File: config.mk
export PLATFORM = ihp-sg13g2
export DESIGN_NAME = subservient_sram_arbiter
export DESIGN_NICKNAME = d
export VERILOG_FILES = /design/src/rtl/subservient_sram_arbiter.sv
export SDC_FILE = /design/constraint.sdc
export NUM_CORES = 1
export LEC_CHECK = 0
export ABC_AREA = 1
export BUFFER_PORTS_ARGS = -buffer_cell sg13g2_buf_4
export CAP_MARGIN = 5
export CORE_ASPECT_RATIO = 1.1
export CORE_MARGIN = 20
export CORE_UTILIZATION = 35
export DETAILED_ROUTE_END_ITERATION = 8
export HOLD_SLACK_MARGIN = 0.1
export PLACE_DENSITY = 0.69
export SETUP_SLACK_MARGIN = 0.1
export SYNTH_ARGS = -nofsm -noshare
export SYNTH_HDL_FRONTEND = slang
export SYNTH_SLANG_ARGS = --single-unit
File: constraint.sdc
create_clock -name i_clk -period 2.5 [get_ports i_clk]
set_clock_uncertainty 0.05 [all_clocks]
set_input_delay 0.5 -clock i_clk [delete_from_list [all_inputs] [get_ports i_clk]]
set_output_delay 0.5 -clock i_clk [all_outputs]
set_load 0.005 [all_outputs]
File: src/rtl/subservient_sram_arbiter.sv
// Shares a 256x32 dual-port SRAM macro between the SERV byte-wide port (always wins) and a
// Wishbone host. Optional host wait timeout is enabled with `define SRAM_ARB_TIMEOUT_EN.
module subservient_sram_arbiter #(
  parameter int AW      = 10,
  parameter int TIMEOUT = 255
) (
  input  logic          i_clk,
  input  logic          i_rst,
  input  logic [AW-1:0] i_core_waddr,
  input  logic [7:0]    i_core_wdata,
  input  logic          i_core_wen,
  input  logic [AW-1:0] i_core_raddr,
  input  logic          i_core_ren,
  output logic [7:0]    o_core_rdata,
  input  logic [AW-1:0] i_wb_adr,
  input  logic [31:0]   i_wb_dat,
  input  logic [3:0]    i_wb_sel,
  input  logic          i_wb_we,
  input  logic          i_wb_stb,
  output logic [31:0]   o_wb_rdt,
  output logic          o_wb_ack,
  output logic          o_wb_err,
  output logic          o_csb0,
  output logic [3:0]    o_wmask0,
  output logic [AW-3:0] o_waddr0,
  output logic [31:0]   o_din0,
  output logic          o_csb1,
  output logic [AW-3:0] o_addr1,
  input  logic [31:0]   i_dout1
);

  typedef enum logic [1:0] {IDLE, WACK, RWAIT, RACK} state_e;

  state_e      state_q, state_d;
  logic [1:0]  lane_q, lane_d;
  logic [31:0] rdt_q, rdt_d;

  logic core_wen, core_ren;
  logic host_pend, host_wgrant, host_rgrant, timeout;
  logic unused_bits;

  // Strobes are gated by reset so the macro sees no access while reset is asserted.
  assign core_wen  = i_core_wen & ~i_rst;
  assign core_ren  = i_core_ren & ~i_rst;
  assign host_pend = (state_q == IDLE) & i_wb_stb & ~i_rst;

  assign host_wgrant = host_pend &  i_wb_we & ~core_wen & ~timeout;
  assign host_rgrant = host_pend & ~i_wb_we & ~core_ren & ~timeout;

  assign unused_bits = ^{i_wb_adr[1:0], 32'(TIMEOUT)};

`ifdef SRAM_ARB_TIMEOUT_EN
  localparam int CW = (TIMEOUT > 0) ? $clog2(TIMEOUT + 1) : 1;

  logic [CW-1:0] cnt_q, cnt_d;

  assign timeout = host_pend & (cnt_q == CW'(TIMEOUT));

  always_comb begin
    cnt_d = '0;
    if (host_pend && !timeout && !host_wgrant && !host_rgrant) begin
      cnt_d = cnt_q + 1'b1;
    end
  end

  always_ff @(posedge i_clk or posedge i_rst) begin
    if (i_rst) cnt_q <= '0;
    else       cnt_q <= cnt_d;
  end
`else
  assign timeout = 1'b0;
`endif

  // NOTE: sequential state uses non-blocking assignments so every flop samples pre-edge values.
  always_ff @(posedge i_clk or posedge i_rst) begin
    if (i_rst) begin
      state_q <= IDLE;
      lane_q  <= 2'd0;
      rdt_q   <= 32'd0;
    end else begin
      state_q <= state_d;
      lane_q  <= lane_d;
      rdt_q   <= rdt_d;
    end
  end

  // NOTE: each always_comb assigns defaults first so no path leaves a signal unassigned (no latch).
  always_comb begin
    state_d = state_q;
    unique case (state_q)
      IDLE: begin
        if (host_wgrant)      state_d = WACK;
        else if (host_rgrant) state_d = RWAIT;
      end
      WACK:  state_d = IDLE;
      RWAIT: state_d = RACK;
      RACK:  state_d = IDLE;
      default: state_d = IDLE;
    endcase
  end

  always_comb begin
    lane_d = core_ren ? i_core_raddr[1:0] : lane_q;
    rdt_d  = (state_q == RWAIT) ? i_dout1 : rdt_q;
  end

  always_comb begin
    o_csb0   = 1'b1;
    o_wmask0 = 4'd0;
    o_waddr0 = '0;
    o_din0   = 32'd0;
    o_csb1   = 1'b1;
    o_addr1  = '0;

    if (core_wen) begin
      o_csb0   = 1'b0;
      o_wmask0 = 4'b0001 << i_core_waddr[1:0];
      o_waddr0 = i_core_waddr[AW-1:2];
      o_din0   = {4{i_core_wdata}};
    end else if (host_wgrant) begin
      // An all-zero byte select still completes the cycle but never touches the macro.
      o_csb0   = ~|i_wb_sel;
      o_wmask0 = i_wb_sel;
      o_waddr0 = i_wb_adr[AW-1:2];
      o_din0   = i_wb_dat;
    end

    if (core_ren) begin
      o_csb1  = 1'b0;
      o_addr1 = i_core_raddr[AW-1:2];
    end else if (host_rgrant) begin
      o_csb1  = 1'b0;
      o_addr1 = i_wb_adr[AW-1:2];
    end
  end

  always_comb begin
    o_wb_ack = (state_q == WACK) | (state_q == RACK);
    o_wb_err = timeout;
  end

  assign o_wb_rdt     = rdt_q;
  assign o_core_rdata = i_dout1[{lane_q, 3'b000} +: 8];

endmodule

# Yosys cells after proc, flatten, opt, wreduce, memory -nomap -nowiden
# Cells that the tools add are included.
[totals]
register_bits = 36
output_inout_bits = 96
wordCells = 41
[op_classes]
reduce_logical = 4
n_bitwise = 13
shifts = 2
muxes = 15
eq_ne = 4
[ops]
columns = ["cell", "n"]
rows = [
  ["$mux 32", 2],
  ["$mux 8", 4],
  ["$shiftx 32x6->8", 1],
  ["$and 1x1->1", 8],
  ["$mux 4", 2],
  ["$pmux 2 s3", 1],
  ["$eq 2x2->1 const B", 2],
  ["$mux 1", 4],
  ["$mux 2", 2],
  ["$not 1->1", 4],
  ["$reduce_or 4->1", 1],
  ["$shl 1x2->4 const A", 1],
  ["$ne 3x1->1 const B", 1],
  ["$eq 2x1->1 const B", 1],
  ["$logic_not 2->1", 1],
  ["$reduce_or 2->1", 1],
  ["$logic_not 1->1", 1],
  ["$or 1x1->1", 1],
]

# Depth between registers and ports, before layout
# Gate-level depths: netlist of run 1.
[depth]
ltp_word = 8
ltp_mapped = 8
depth_no_buf = 6

# Worst setup path before layout of run 1
# Ideal clock, no wire load.
[synth_path]
path_kind = "input -> output"
from = "input port i_rst"
to = "output port o_addr1[0]"
setup_slack_ps = 401
path_buffers = 0
cell_stages = 5
arrival_ps = 1549
cell_sequence = "inv_1 -> nand2_1 -> inv_2 -> nand2_1 -> nand2_1"
[synth_via]
elab_chain_cells = 6
[synth_rtl]
columns = ["item", "line", "rtl"]
rows = [
  ["from (decl)", "8", "input logic i_rst,"],
  ["$not 1->1 (*)", "44, 45", ""],
  ["$and 1x1->1 (on tied branches)", "45, 44", ""],
  ["$and 1x1->1 or $not 1->1 (tied branches)", "48", "assign host_rgrant = host_pend & ~i_wb_we & ~core_ren & ~timeout;"],
  ["$and 1x1->1", "48", ""],
  ["$mux 8", "131", "end else if (host_rgrant) begin"],
  ["$mux 8 (*)", "128", "if (core_ren) begin"],
  ["to (decl)", "28", "output logic [AW-3:0] o_addr1,"],
]
# Every way passes the cells marked *; elsewhere a longest branch is shown, timed or not.

# Worst setup path in the final report of run 1
[layout_path]
from = "input port i_wb_stb"
to = "output port o_din0[3]"
[layout_via]
elab_chain_cells = 6
[layout_rtl]
columns = ["item", "line", "rtl"]
rows = [
  ["from (decl)", "19", "input logic i_wb_stb,"],
  ["$and 1x1->1 (2 in series)", "45", "assign host_pend = (state_q == IDLE) & i_wb_stb & ~i_rst;"],
  ["$and 1x1->1 (2 in series)", "47", "assign host_wgrant = host_pend & i_wb_we & ~core_wen & ~timeout;"],
  ["$mux 32", "120", "end else if (host_wgrant) begin"],
  ["$mux 32", "115", "if (core_wen) begin"],
  ["to (decl)", "26", "output logic [31:0] o_din0,"],
]
# Every way passes these cells.

==> run summary, run 1 <==
Die Y-Extent: 158 microns
clock latency reported for the late side of the worst-skew pair: 0.22 ns
standard-cell rows: 30
R2R Setup Slk: 1.14 ns
diodes inserted: 0
cell at the slowest stage of the critical path: sg13g2_buf_2
mean cell area of the mapped netlist: 15.4 sq um
CTS buffer count: 9
core footprint: 12,100 sq um
# IOs: 208
r2r startpoint: state_q[0]$_DFFE_PP0P_
total power density per cell area: 350 nW/um^2
die footprint: 23,200 sq um
reg2reg end: o_wb_rdt[17]$_DFFE_PP0P_
post-CTS resize count: 0
WL final: 15.2 mm
sequential share of power: 0.491
# hold bufs at CTS: 0
MaxCap Viol Count: 0
CTS tree: built
Final TNS setup: 0 ns
via density per instance: 4.96
worst-path cell chain: buf_4 > inv_2 > nor2_2 > nand2_2 > nor2b_2 > buf_2 > buf_1 > nand2_2 > nand2_1 > buf_4
Hold Fails Final Rpt: 0
Root Buffer: sg13g2_buf_4
number of instances on the worst hold path: 1
Design Area, Final: 7380 sq um
x dimension of the die: 147 microns
share of Yosys cell area claimed by the top area cell type: 0.400
share of cells above drive strength 1: 0.514
Clk pin slew, worst setup/hold paths: 0.04 ns
type of destination of the critical path: output port
final global-route overflow total: 0
Routed Metal2 length: 6.51 mm
switching share of total power: 0.231
Worst Reg-to-Reg Cells: 5
Max VDD drop: 0.00536 V
startpoint kind of the worst setup timing path: input port
pins over their fanout limit: 0
Clk network pwr share: 0.106
cell taking the most area after synthesis: sg13g2_dfrbpq_1
instance area after placement: 7230 sq um
commonest cells in the netlist: sg13g2_nand2_1, sg13g2_nand2_2, sg13g2_dfrbpq_1
maximum number of pins on one net before global-route repair: 9
gpl congestion: 0.656
maximum fanout count along the critical path: 8
half-perimeter wire length of the detailed placement result: 13.6 mm
Crit path arrival time: 1.39 ns
DR WL Metal3: 8.67 mm
number of nets in the layout: 626
Post-CTS Repair Setup Buffers: 0
RSZ-0062 raised after global routing: false
proportion of synthesized chip area in sequential cells: 0.400
cell area after synthesis: 4410 sq um
# clock sinks: 36
cells taking the most area after synthesis: sg13g2_dfrbpq_1, sg13g2_nand2_1, sg13g2_mux2_1
Peak Freq: 516 MHz
Detail Route Antenna Nets: 0
final setup fails: 0
Worst Max-Slew Pin Slew: 0.221 ns
path category of the worst min-delay check: flop to flop
Yosys warning count: 1
Net Count, Synth: 398
count of fill cells added during filler insertion: 656
first-pass GRT wire length: 21.8 mm
initial antenna violation count: 0
area growth from synthesis to final layout: 67.5%
maximum buffer depth of the clock tree: 2
outcome: completed
worst path bufs/invs: 5
overall global routing resource usage: 0.0906
cell family with most CP delay: buffers and inverters
Synth Instances: 286
iteration count of the initial detailed-routing pass: 4
Min-Delay Endpoint: o_wb_rdt[28]$_DFFE_PP0P_
worst stage delay on the critical path: 0.19 ns
net switching power of the design: 0.596 mW
port bufs: 204
reported leakage power: 362 nW
vias in the first global route: 2,880
post-layout minimum cycle time: 1.94 ns
Logic pwr share: 0.403
Seq cells post-synth: 36
headroom to the max-slew limit: 0.912
Tapcells: 0
most frequent cell after synthesis: sg13g2_nand2_1
most used flip-flop cell after synthesis: sg13g2_dfrbpq_1
number of DRC markers in iteration 0: 84
Internal Dissipation: 1.99 mW
hold path startpoint: o_wb_rdt[28]$_DFFE_PP0P_
WS Path Type: input port to output port
Metal4 routed wirelength: 64 microns
final routed wire length divided by cell count: 29.5 microns
initial cell density of the core: 0.365
required time of the critical path: 1.95 ns
vias post-DR: 2,558
number of distinct library cells after synthesis: 19
number of max-slew violations in the final report: 0
CTS H-tree depth: 3
fin crit share: 0.775
number of DRC violations after detailed routing: 0
==> placed cells by master, fill, tap and decap left out <==
cell type	Yosys	final
sg13g2_a21oi_1	19	19
sg13g2_a22oi_1	8	8
sg13g2_buf_1	2	26
sg13g2_buf_2	4	3
sg13g2_buf_4	2	213
sg13g2_dfrbpq_1	36	36
sg13g2_inv_1	5	9
sg13g2_inv_2	3	3
sg13g2_mux2_1	32	32
sg13g2_nand2_1	106	106
sg13g2_nand2_2	41	41
sg13g2_nand2b_1	3	3
sg13g2_nand3_1	4	4
sg13g2_nor2_1	7	7
sg13g2_nor2_2	2	2
sg13g2_nor2b_2	3	3
sg13g2_tielo	1	1
==> worst reg2reg max path, stage delays in order, from the launching register on <==
cell and delay, ns:
sg13g2_dfrbpq_1 0.22, sg13g2_nand2b_1 0.13, sg13g2_buf_1 0.18, sg13g2_buf_1 0.21, sg13g2_buf_1 0.25, sg13g2_mux2_1 0.21
==> how the worst max path moves through the flow <==
| stage | from | cells past startpoint | end |
|---|---|---|---|
| 5_1_grt | i_wb_stb | 10 | o_din0[27] |
| 3_3_place_gp | i_wb_stb | 10 | o_din0[27] |
| 4_1_cts | i_wb_stb | 10 | o_din0[3] |
| 2_1_floorplan | i_rst | 5 | o_addr1[0] |
| 3_5_place_dp | i_wb_stb | 10 | o_din0[3] |
| 6_report | i_wb_stb | 10 | o_din0[3] |
==> power groups by stage <==
stage	Clock, mW	Sequential [mW]	Combinational [mW]
final	0.273	1.27	1.04
after global routing	0.306	1.29	1.11
after CTS	0.281	1.27	1.06
after detailed placement	0	1.28	1.05
after global placement	0	1.27	1.04
after floorplan	0	1.26	0.486
==> routing by layer <==
layer / up-vias / GRT usage / share of wire
Metal1: 1405 / - / -
Metal3: 20 / 0.176 / 0.57
Metal4: 0 / 0 / 0.0042
Metal2: 1133 / 0.186 / 0.43
Metal5: - / 0 / 0
==> flip-flops by register name, summed over array words and instances (netlist names) <==
signal and cells:
lane_q 2, o_wb_rdt 32, state_q 2
==> logic make-up (layout without fill, tap and decap cells) <==
kind of cell | after synthesis | in the layout | share of synthesized area
other cells | 1 | 1 | 0.00165
mux | 32 | 32 | 0.132
flops | 36 | 36 | 0.400
simple gates | 166 | 166 | 0.316
compound gates | 27 | 27 | 0.0588
buf+inv | 24 | 254 | 0.0919
==> area by class of cell <==
class / count / area (sq um) / share of cell area
inverters: 8 / 49.0 / 0.00664
flip-flops and latches: 36 / 1760 / 0.239
tie cells: 1 / 7.26 / 0.000984
clock buffers: 9 / 131 / 0.0177
clock inverters: 4 / 21.8 / 0.00295
multi-input cells: 225 / 2230 / 0.302
repair buffers: 233 / 3180 / 0.431
==> metrics by stage <==
step / std cells / util / power (mW) / hold slack (ns) / worst slack, ns
6_report: 516 / 0.611 / 2.58 / 0.272 / 0.563
5_1_grt: 516 / 0.611 / 2.71 / 0.288 / 0.476
4_1_cts: 516 / 0.611 / 2.61 / 0.275 / 0.545
3_5_place_dp: 503 / 0.598 / 2.33 / 0.264 / 0.547
3_3_place_gp: 503 / 0.598 / 2.31 / 0.262 / 0.551
2_1_floorplan: 286 / - / 1.74 / 0.257 / 0.401
No activity file was read; power rests on OpenSTA's default activity.
==> run 2: changes to the inputs <==
- ABC_AREA: 1 -> 0
- PLACE_DENSITY: 0.69 -> 0.74
- clock period: 2.5 -> 1.7 ns (I/O delays scaled with it)
==> run summary, run 2 <==
reg2reg end: state_q[0]$_DFFE_PP0P_
die footprint: 21,500 sq um (-7.2%)
Worst Max-Slew Pin Slew: 0.278 ns (+0.0566 ns)
port bufs: 204 (unchanged)
maximum number of pins on one net before global-route repair: 9 (unchanged)
diodes inserted: 0 (unchanged)
worst stage delay on the critical path: 0.20 ns (about the same)
Peak Freq: 591 MHz
total power density per cell area: 507 nW/um^2 (+45%)
sequential share of power: 0.503 (+0.012)
Clk pin slew, worst setup/hold paths: 0.04 ns (about the same)
clock latency reported for the late side of the worst-skew pair: 0.22 ns (about the same)
initial cell density of the core: 0.371 (+0.00663)
most frequent cell after synthesis: sg13g2_a21o_1
# IOs: 208 (unchanged)
x dimension of the die: 142 microns (-3.6%)
WS Path Type: flop to flop
standard-cell rows: 28 (-6.7%)
iteration count of the initial detailed-routing pass: 4 (unchanged)
number of instances on the worst hold path: 2 (+1)
CTS tree: built
Detail Route Antenna Nets: 0 (unchanged)
number of DRC markers in iteration 0: 104 (+24%)
first-pass GRT wire length: 21.1 mm (-3.1%)
share of Yosys cell area claimed by the top area cell type: 0.443 (+0.0429)
area growth from synthesis to final layout: 82.9%
# clock sinks: 36 (unchanged)
RSZ-0062 raised after global routing: true
Yosys warning count: 1 (unchanged)
Setup Slack @ Placement: 0.0785 ns (-0.468 ns)
headroom to the max-slew limit: 0.889 (-0.0226)
Metal2 usage: 0.202 (+0.0165)
via density per instance: 5.19 (+4.7%)
cell area after synthesis: 3980 sq um (-9.7%)
hold path startpoint: i_core_raddr[0]
maximum fanout count along the critical path: 3 (-5)
core footprint: 10,700 sq um (-11%)
reported leakage power: 291 nW (-20%)
vias in the first global route: 2,619 (-9.1%)
path category of the worst min-delay check: input port to flop
Max VDD drop: 0.00525 V (-2.0%)
startpoint kind of the worst setup timing path: flop
Crit path arrival time: 1.75 ns (+0.36 ns)
outcome: completed
Tapcells: 0 (unchanged)
WL final: 14.7 mm (-3.9%)
Root Buffer: sg13g2_buf_4
initial antenna violation count: 0 (unchanged)
final setup fails: 0 (unchanged)
max reg flops: 32 (unchanged)
# hold bufs at CTS: 0 (unchanged)
most used flip-flop cell after synthesis: sg13g2_dfrbpq_1
Min-Delay Endpoint: lane_q[0]$_DFFE_PP0P_
MaxCap Viol Count: 0 (unchanged)
busiest grt layer: Metal2
CTS buffer count: 9 (unchanged)
Seq cells post-synth: 36 (unchanged)
Internal Dissipation: 2.89 mW (+45%)
mean cell area of the mapped netlist: 20.8 sq um (+35%)
required time of the critical path: 1.76 ns (-0.19 ns)
number of DRC violations after detailed routing: 0 (unchanged)
Synth Instances: 191 (-33%)
maximum buffer depth of the clock tree: 2 (unchanged)
CTS H-tree depth: 3 (unchanged)
library cell appearing most often on the critical path: sg13g2_buf_1
post-route worst setup slack: 0.00851 ns (-0.555 ns)
cells taking the most area after synthesis: sg13g2_dfrbpq_1, sg13g2_a21o_1, sg13g2_mux2_1
commonest cells in the netlist: sg13g2_a21o_1, sg13g2_dfrbpq_1, sg13g2_mux2_1
final routed wire length divided by cell count: 33.5 microns (+13%)
cell taking the most area after synthesis: sg13g2_dfrbpq_1
fin crit share: 0.995
number of nets in the layout: 548 (-12%)
proportion of synthesized chip area in sequential cells: 0.443 (+0.0429)
share of cells above drive strength 1: 0.534 (+0.0207)
overall power: 3.69 mW (+43%)
Die Y-Extent: 152 microns (-3.7%)
count of fill cells added during filler insertion: 517 (-21%)
type of destination of the critical path: flop
global-route Metal3 utilization: 0.170 (-0.00654)
Metal4 usage: 0 (unchanged)
r2r startpoint: state_q[0]$_DFFE_PP0P_
Clk network pwr share: 0.109 (+0.003)
R2R Setup Slk: 0.009 ns (-1.13 ns)
top library cells by usage in the layout, fill and taps aside: sg13g2_buf_4, sg13g2_a21o_1, sg13g2_mux2_1, sg13g2_dfrbpq_1, sg13g2_buf_1
commonest non-fill, non-tap cell in the layout: sg13g2_buf_4
final global-route overflow total: 0 (unchanged)
vias post-DR: 2,273 (-11%)
net switching power of the design: 0.800 mW (+34%)
number of distinct library cells after synthesis: 22 (+3)
worst-path cell chain: or2_1 > nor4_2 > buf_1 > buf_1 > buf_1 > buf_2 > buf_2 > buf_2 > buf_2 > buf_1 > buf_1 > buf_1 > buf_1 > buf_1 > buf_1 > buf_1 > buf_1 > or2_1
post-layout minimum cycle time: 1.69 ns
cell at the slowest stage of the critical path: sg13g2_dfrbpq_2
switching share of total power: 0.217 (-0.0139)
half-perimeter wire length of the detailed placement result: 12.8 mm (-5.7%)
Hold Fails Final Rpt: 0 (unchanged)
Worst Reg-to-Reg Cells: 18 (+13)
number of max-slew violations in the final report: 0 (unchanged)
overall global routing resource usage: 0.0925 (+0.00187)
pins over their fanout limit: 0 (unchanged)
Net Count, Synth: 303 (-24%)
gpl congestion: 0.672 (+2.5%)
Logic pwr share: 0.388 (-0.015)
[run 2: how the worst max path moves through the flow]
stage / start / to / slack, ns / depth (start not counted)
floorplan: i_rst / o_din0[10] / 0.41 / 5
global placement: i_rst / o_waddr0[5] / 0.11 / 7
detailed placement: i_rst / o_din0[12] / 0.08 / 7
CTS: state_q[0]$_DFFE_PP0P_ / state_q[0]$_DFFE_PP0P_ / 0.12 / 18
global route: state_q[0]$_DFFE_PP0P_ / state_q[0]$_DFFE_PP0P_ / -0.10 / 18
finish: state_q[0]$_DFFE_PP0P_ / state_q[0]$_DFFE_PP0P_ / 0.009 / 18
[run 2: worst max-delay path, delay by kind of cell (launching register included)]
family	cells	cell delay, ns
flip-flops	1	0.20
buffers and inverters	15	0.99
AND/OR/NAND/NOR	3	0.34
[run 2: cell type report]
cell class,instances,area (sq um),share of cell area
repair buffers,248,3330,0.457
multi-input cells,136,2000,0.275
flip-flops and latches,36,1770,0.243
clock buffers,9,131,0.0180
clock inverters,4,21.8,0.00299
inverters,4,21.8,0.00299
tie cells,1,7.26,0.000997
[run 2: kinds of logic (layout without fill, tap and decap cells)]
family / Yosys count / in the layout / share of synthesized area
buffers and inverters: 18 / 265 / 0.0515
other: 1 / 1 / 0.00182
flip-flops: 36 / 36 / 0.443
AO/OA/AOI/OAI: 53 / 53 / 0.168
AND/OR/NAND/NOR: 41 / 41 / 0.104
multiplexers: 42 / 42 / 0.232
[run 2: stage by stage]
stage                     cells  cell area [sq um]  hold WS, ns  utilization  TNS (ns)
final                       438               7280        0.263        0.679         0
after global routing        438               7280        0.246        0.679    -0.126
after CTS                   434               7230        0.255        0.675         0
after detailed placement    406               6960        0.262        0.650         0
after global placement      406               6960        0.262        0.650         0
after floorplan             191               3980        0.257            -         0
[run 2: power groups by stage]
stage / Clock, mW / Combinational (mW) / Sequential (mW)
final: 0.401 / 1.43 / 1.86
after CTS: 0.407 / 1.44 / 1.86
after global routing: 0.439 / 1.53 / 1.89
after global placement: 0 / 1.41 / 1.85
after floorplan: 0 / 0.554 / 1.83
after detailed placement: 0 / 1.41 / 1.87
[run 2: per-layer routing]
metal | vias to the layer above | wire (microns)
Metal5 | - | 0
Metal4 | 0 | 90
Metal1 | 1219 | -
Metal2 | 1033 | 6890
Metal3 | 21 | 7670
[run 2: timing repair]
action,CTS,global route
setup endpoints to repair,18,49
gates cloned,0,0
setup buffers,15,4
pin swaps,0,2
resized for setup,3,8
==> run 3: changes to the inputs <==
- CORE_ASPECT_RATIO: 1.1 -> 0.8
==> run summary, run 3 (synthesized netlist as in run 2, its figures left out) <==
outcome: completed
number of nets in the layout: 534 (-2.6%)
number of DRC violations after detailed routing: 0 (unchanged)
vias in the first global route: 2,555 (-2.4%)
final setup fails: 0 (unchanged)
path category of the worst min-delay check: input port to flop
Detail Route Antenna Nets: 0 (unchanged)
library cell appearing most often on the critical path: sg13g2_buf_4
Multi-input gate area: 2000 sq um (unchanged)
CTS tree: built
post-layout minimum cycle time: 1.54 ns (-0.155 ns)
Peak Freq: 651 MHz (+10%)
max reg flops: 32 (unchanged)
Clk pin slew, worst setup/hold paths: 0.04 ns (about the same)
worst path bufs/invs: 3 (-12)
half-perimeter wire length of the detailed placement result: 13.2 mm (+2.8%)
via density per instance: 5.38 (+3.8%)
cell at the slowest stage of the critical path: sg13g2_dfrbpq_2
x dimension of the die: 159 microns (+12%)
overall global routing resource usage: 0.0917 (-0.000832)
CTS buffer count: 9 (unchanged)
fin crit share: 0.904 (-0.0910)
diodes inserted: 0 (unchanged)
WS Path Type: flop to output port
Root Buffer: sg13g2_buf_4
worst stage delay on the critical path: 0.20 ns (about the same)
iteration count of the initial detailed-routing pass: 4 (unchanged)
# hold bufs at CTS: 0 (unchanged)
vias post-DR: 2,283 (+0.44%)
Crit path arrival time: 1.15 ns (-0.60 ns)
total power density per cell area: 508 nW/um^2 (+0.26%)
top library cells by usage in the layout, fill and taps aside: sg13g2_buf_4, sg13g2_a21o_1, sg13g2_dfrbpq_1, sg13g2_mux2_1, sg13g2_and2_1
clock latency reported for the late side of the worst-skew pair: 0.22 ns (about the same)
final routed wire length divided by cell count: 35.0 microns (+4.5%)
initial cell density of the core: 0.368 (-0.00274)
count of fill cells added during filler insertion: 545 (+5.4%)
sequential cell area in the final layout: 1770 sq um (-0.10%)
WL final: 14.8 mm (+1.1%)
port bufs: 204 (unchanged)
gpl congestion: 0.579 (-14%)
share of cells above drive strength 1: 0.552 (+0.0176)
MaxCap Viol Count: 0 (unchanged)
Hold Fails Final Rpt: 0 (unchanged)
startpoint kind of the worst setup timing path: flop
maximum fanout count along the critical path: 8 (+5)
number of max-slew violations in the final report: 0 (unchanged)
type of destination of the critical path: output port
cell family with most CP delay: buffers and inverters
area growth from synthesis to final layout: 81.2%
die footprint: 21,600 sq um (+0.20%)
commonest non-fill, non-tap cell in the layout: sg13g2_buf_4
standard-cell rows: 24 (-14%)
core footprint: 10,800 sq um (+0.74%)
Die Y-Extent: 135 microns (-11%)
maximum buffer depth of the clock tree: 2 (unchanged)
number of cells after detailed placement: 408 (+0.49%)
# IOs: 208 (unchanged)
Worst Max-Slew Pin Slew: 0.274 ns (-0.00391 ns)
required time of the critical path: 1.31 ns (-0.45 ns)
# clock sinks: 36 (unchanged)
pins over their fanout limit: 0 (unchanged)
Final TNS setup: 0 ns (unchanged)
maximum number of pins on one net before global-route repair: 9 (unchanged)
Tapcells: 0 (unchanged)
number of cells in the finished layout apart from fillers: 424 (-3.2%)
headroom to the max-slew limit: 0.891 (+0.00156)
reported leakage power: 297 nW (+1.9%)
initial antenna violation count: 0 (unchanged)
first-pass GRT wire length: 20.9 mm (-0.79%)
RSZ-0062 raised after global routing: true
CTS H-tree depth: 3 (unchanged)
worst-path cell chain: or2_1 > nor4_2 > buf_2 > buf_4 > a21o_1 > buf_4
number of DRC markers in iteration 0: 103 (-0.96%)
Max VDD drop: 0.00797 V (+52%)
final global-route overflow total: 0 (unchanged)
run 3: worst reg2reg max path, stage by stage, from the launching register on:
cell and delay [ns]:
sg13g2_dfrbpq_1 0.20, sg13g2_nor2b_1 0.27, sg13g2_buf_1 0.26, sg13g2_mux2_1 0.21
run 3: final cells by class:
cell class,count,area share
tie,1,0.00101
clock inverter,4,0.00302
clock buffer,9,0.0181
multi-input combinational,136,0.278
timing repair buffer,234,0.452
inverter,4,0.00302
sequential,36,0.245
run 3: worst paths after layout:
| check | start | end | cells after the start | slack [ns] |
|---|---|---|---|---|
| max | state_q[0]$_DFFE_PP0P_ | o_din0[28] | 6 | 0.16 |
| min | i_core_raddr[0] | lane_q[0]$_DFFE_PP0P_ | 2 | 0.26 |
| max reg2reg | state_q[1]$_DFFE_PP0P_ | o_wb_rdt[0]$_DFFE_PP0P_ | 3 | 0.60 |
| min reg2reg | o_wb_rdt[26]$_DFFE_PP0P_ | o_wb_rdt[26]$_DFFE_PP0P_ | 1 | 0.27 |
| max in group asynchronous | i_rst | o_wb_rdt[5]$_DFFE_PP0P_ | 4 | 0.83 |
| min in group asynchronous | i_rst | state_q[0]$_DFFE_PP0P_ | 2 | 0.41 |
run 3: stage by stage:
stage	setup WS, ns	hold WS [ns]	cell area (sq um)	power (mW)	utilization
floorplan	0.405	0.257	3980	2.38	-
global placement	0.0804	0.261	6990	3.26	0.647
detailed placement	0.0500	0.262	6990	3.29	0.647
CTS	0.0701	0.239	7150	3.70	0.662
global route	0.0702	0.222	7210	3.85	0.668
finish	0.163	0.255	7210	3.66	0.668
run 3: power by group:
part	total [mW]	internal (mW)	switching, mW
Clock	0.398	0.201	0.197
Combinational	1.40	0.978	0.426
Sequential	1.86	1.70	0.161
Total	3.66	2.88	0.783
run 3: per-layer routing:
| layer | track usage | vias up | wire (microns) |
|---|---|---|---|
| Metal5 | 0 | - | 0 |
| Metal4 | 0.00308 | 0 | 186 |
| Metal3 | 0.127 | 18 | 5540 |
| Metal1 | - | 1191 | - |
| Metal2 | 0.256 | 1074 | 9100 |
run 3: timing repair:
item / in CTS / in global routing
resized for setup: 3 / 10
setup endpoints to repair: 37 / 41
setup buffers: 0 / 3
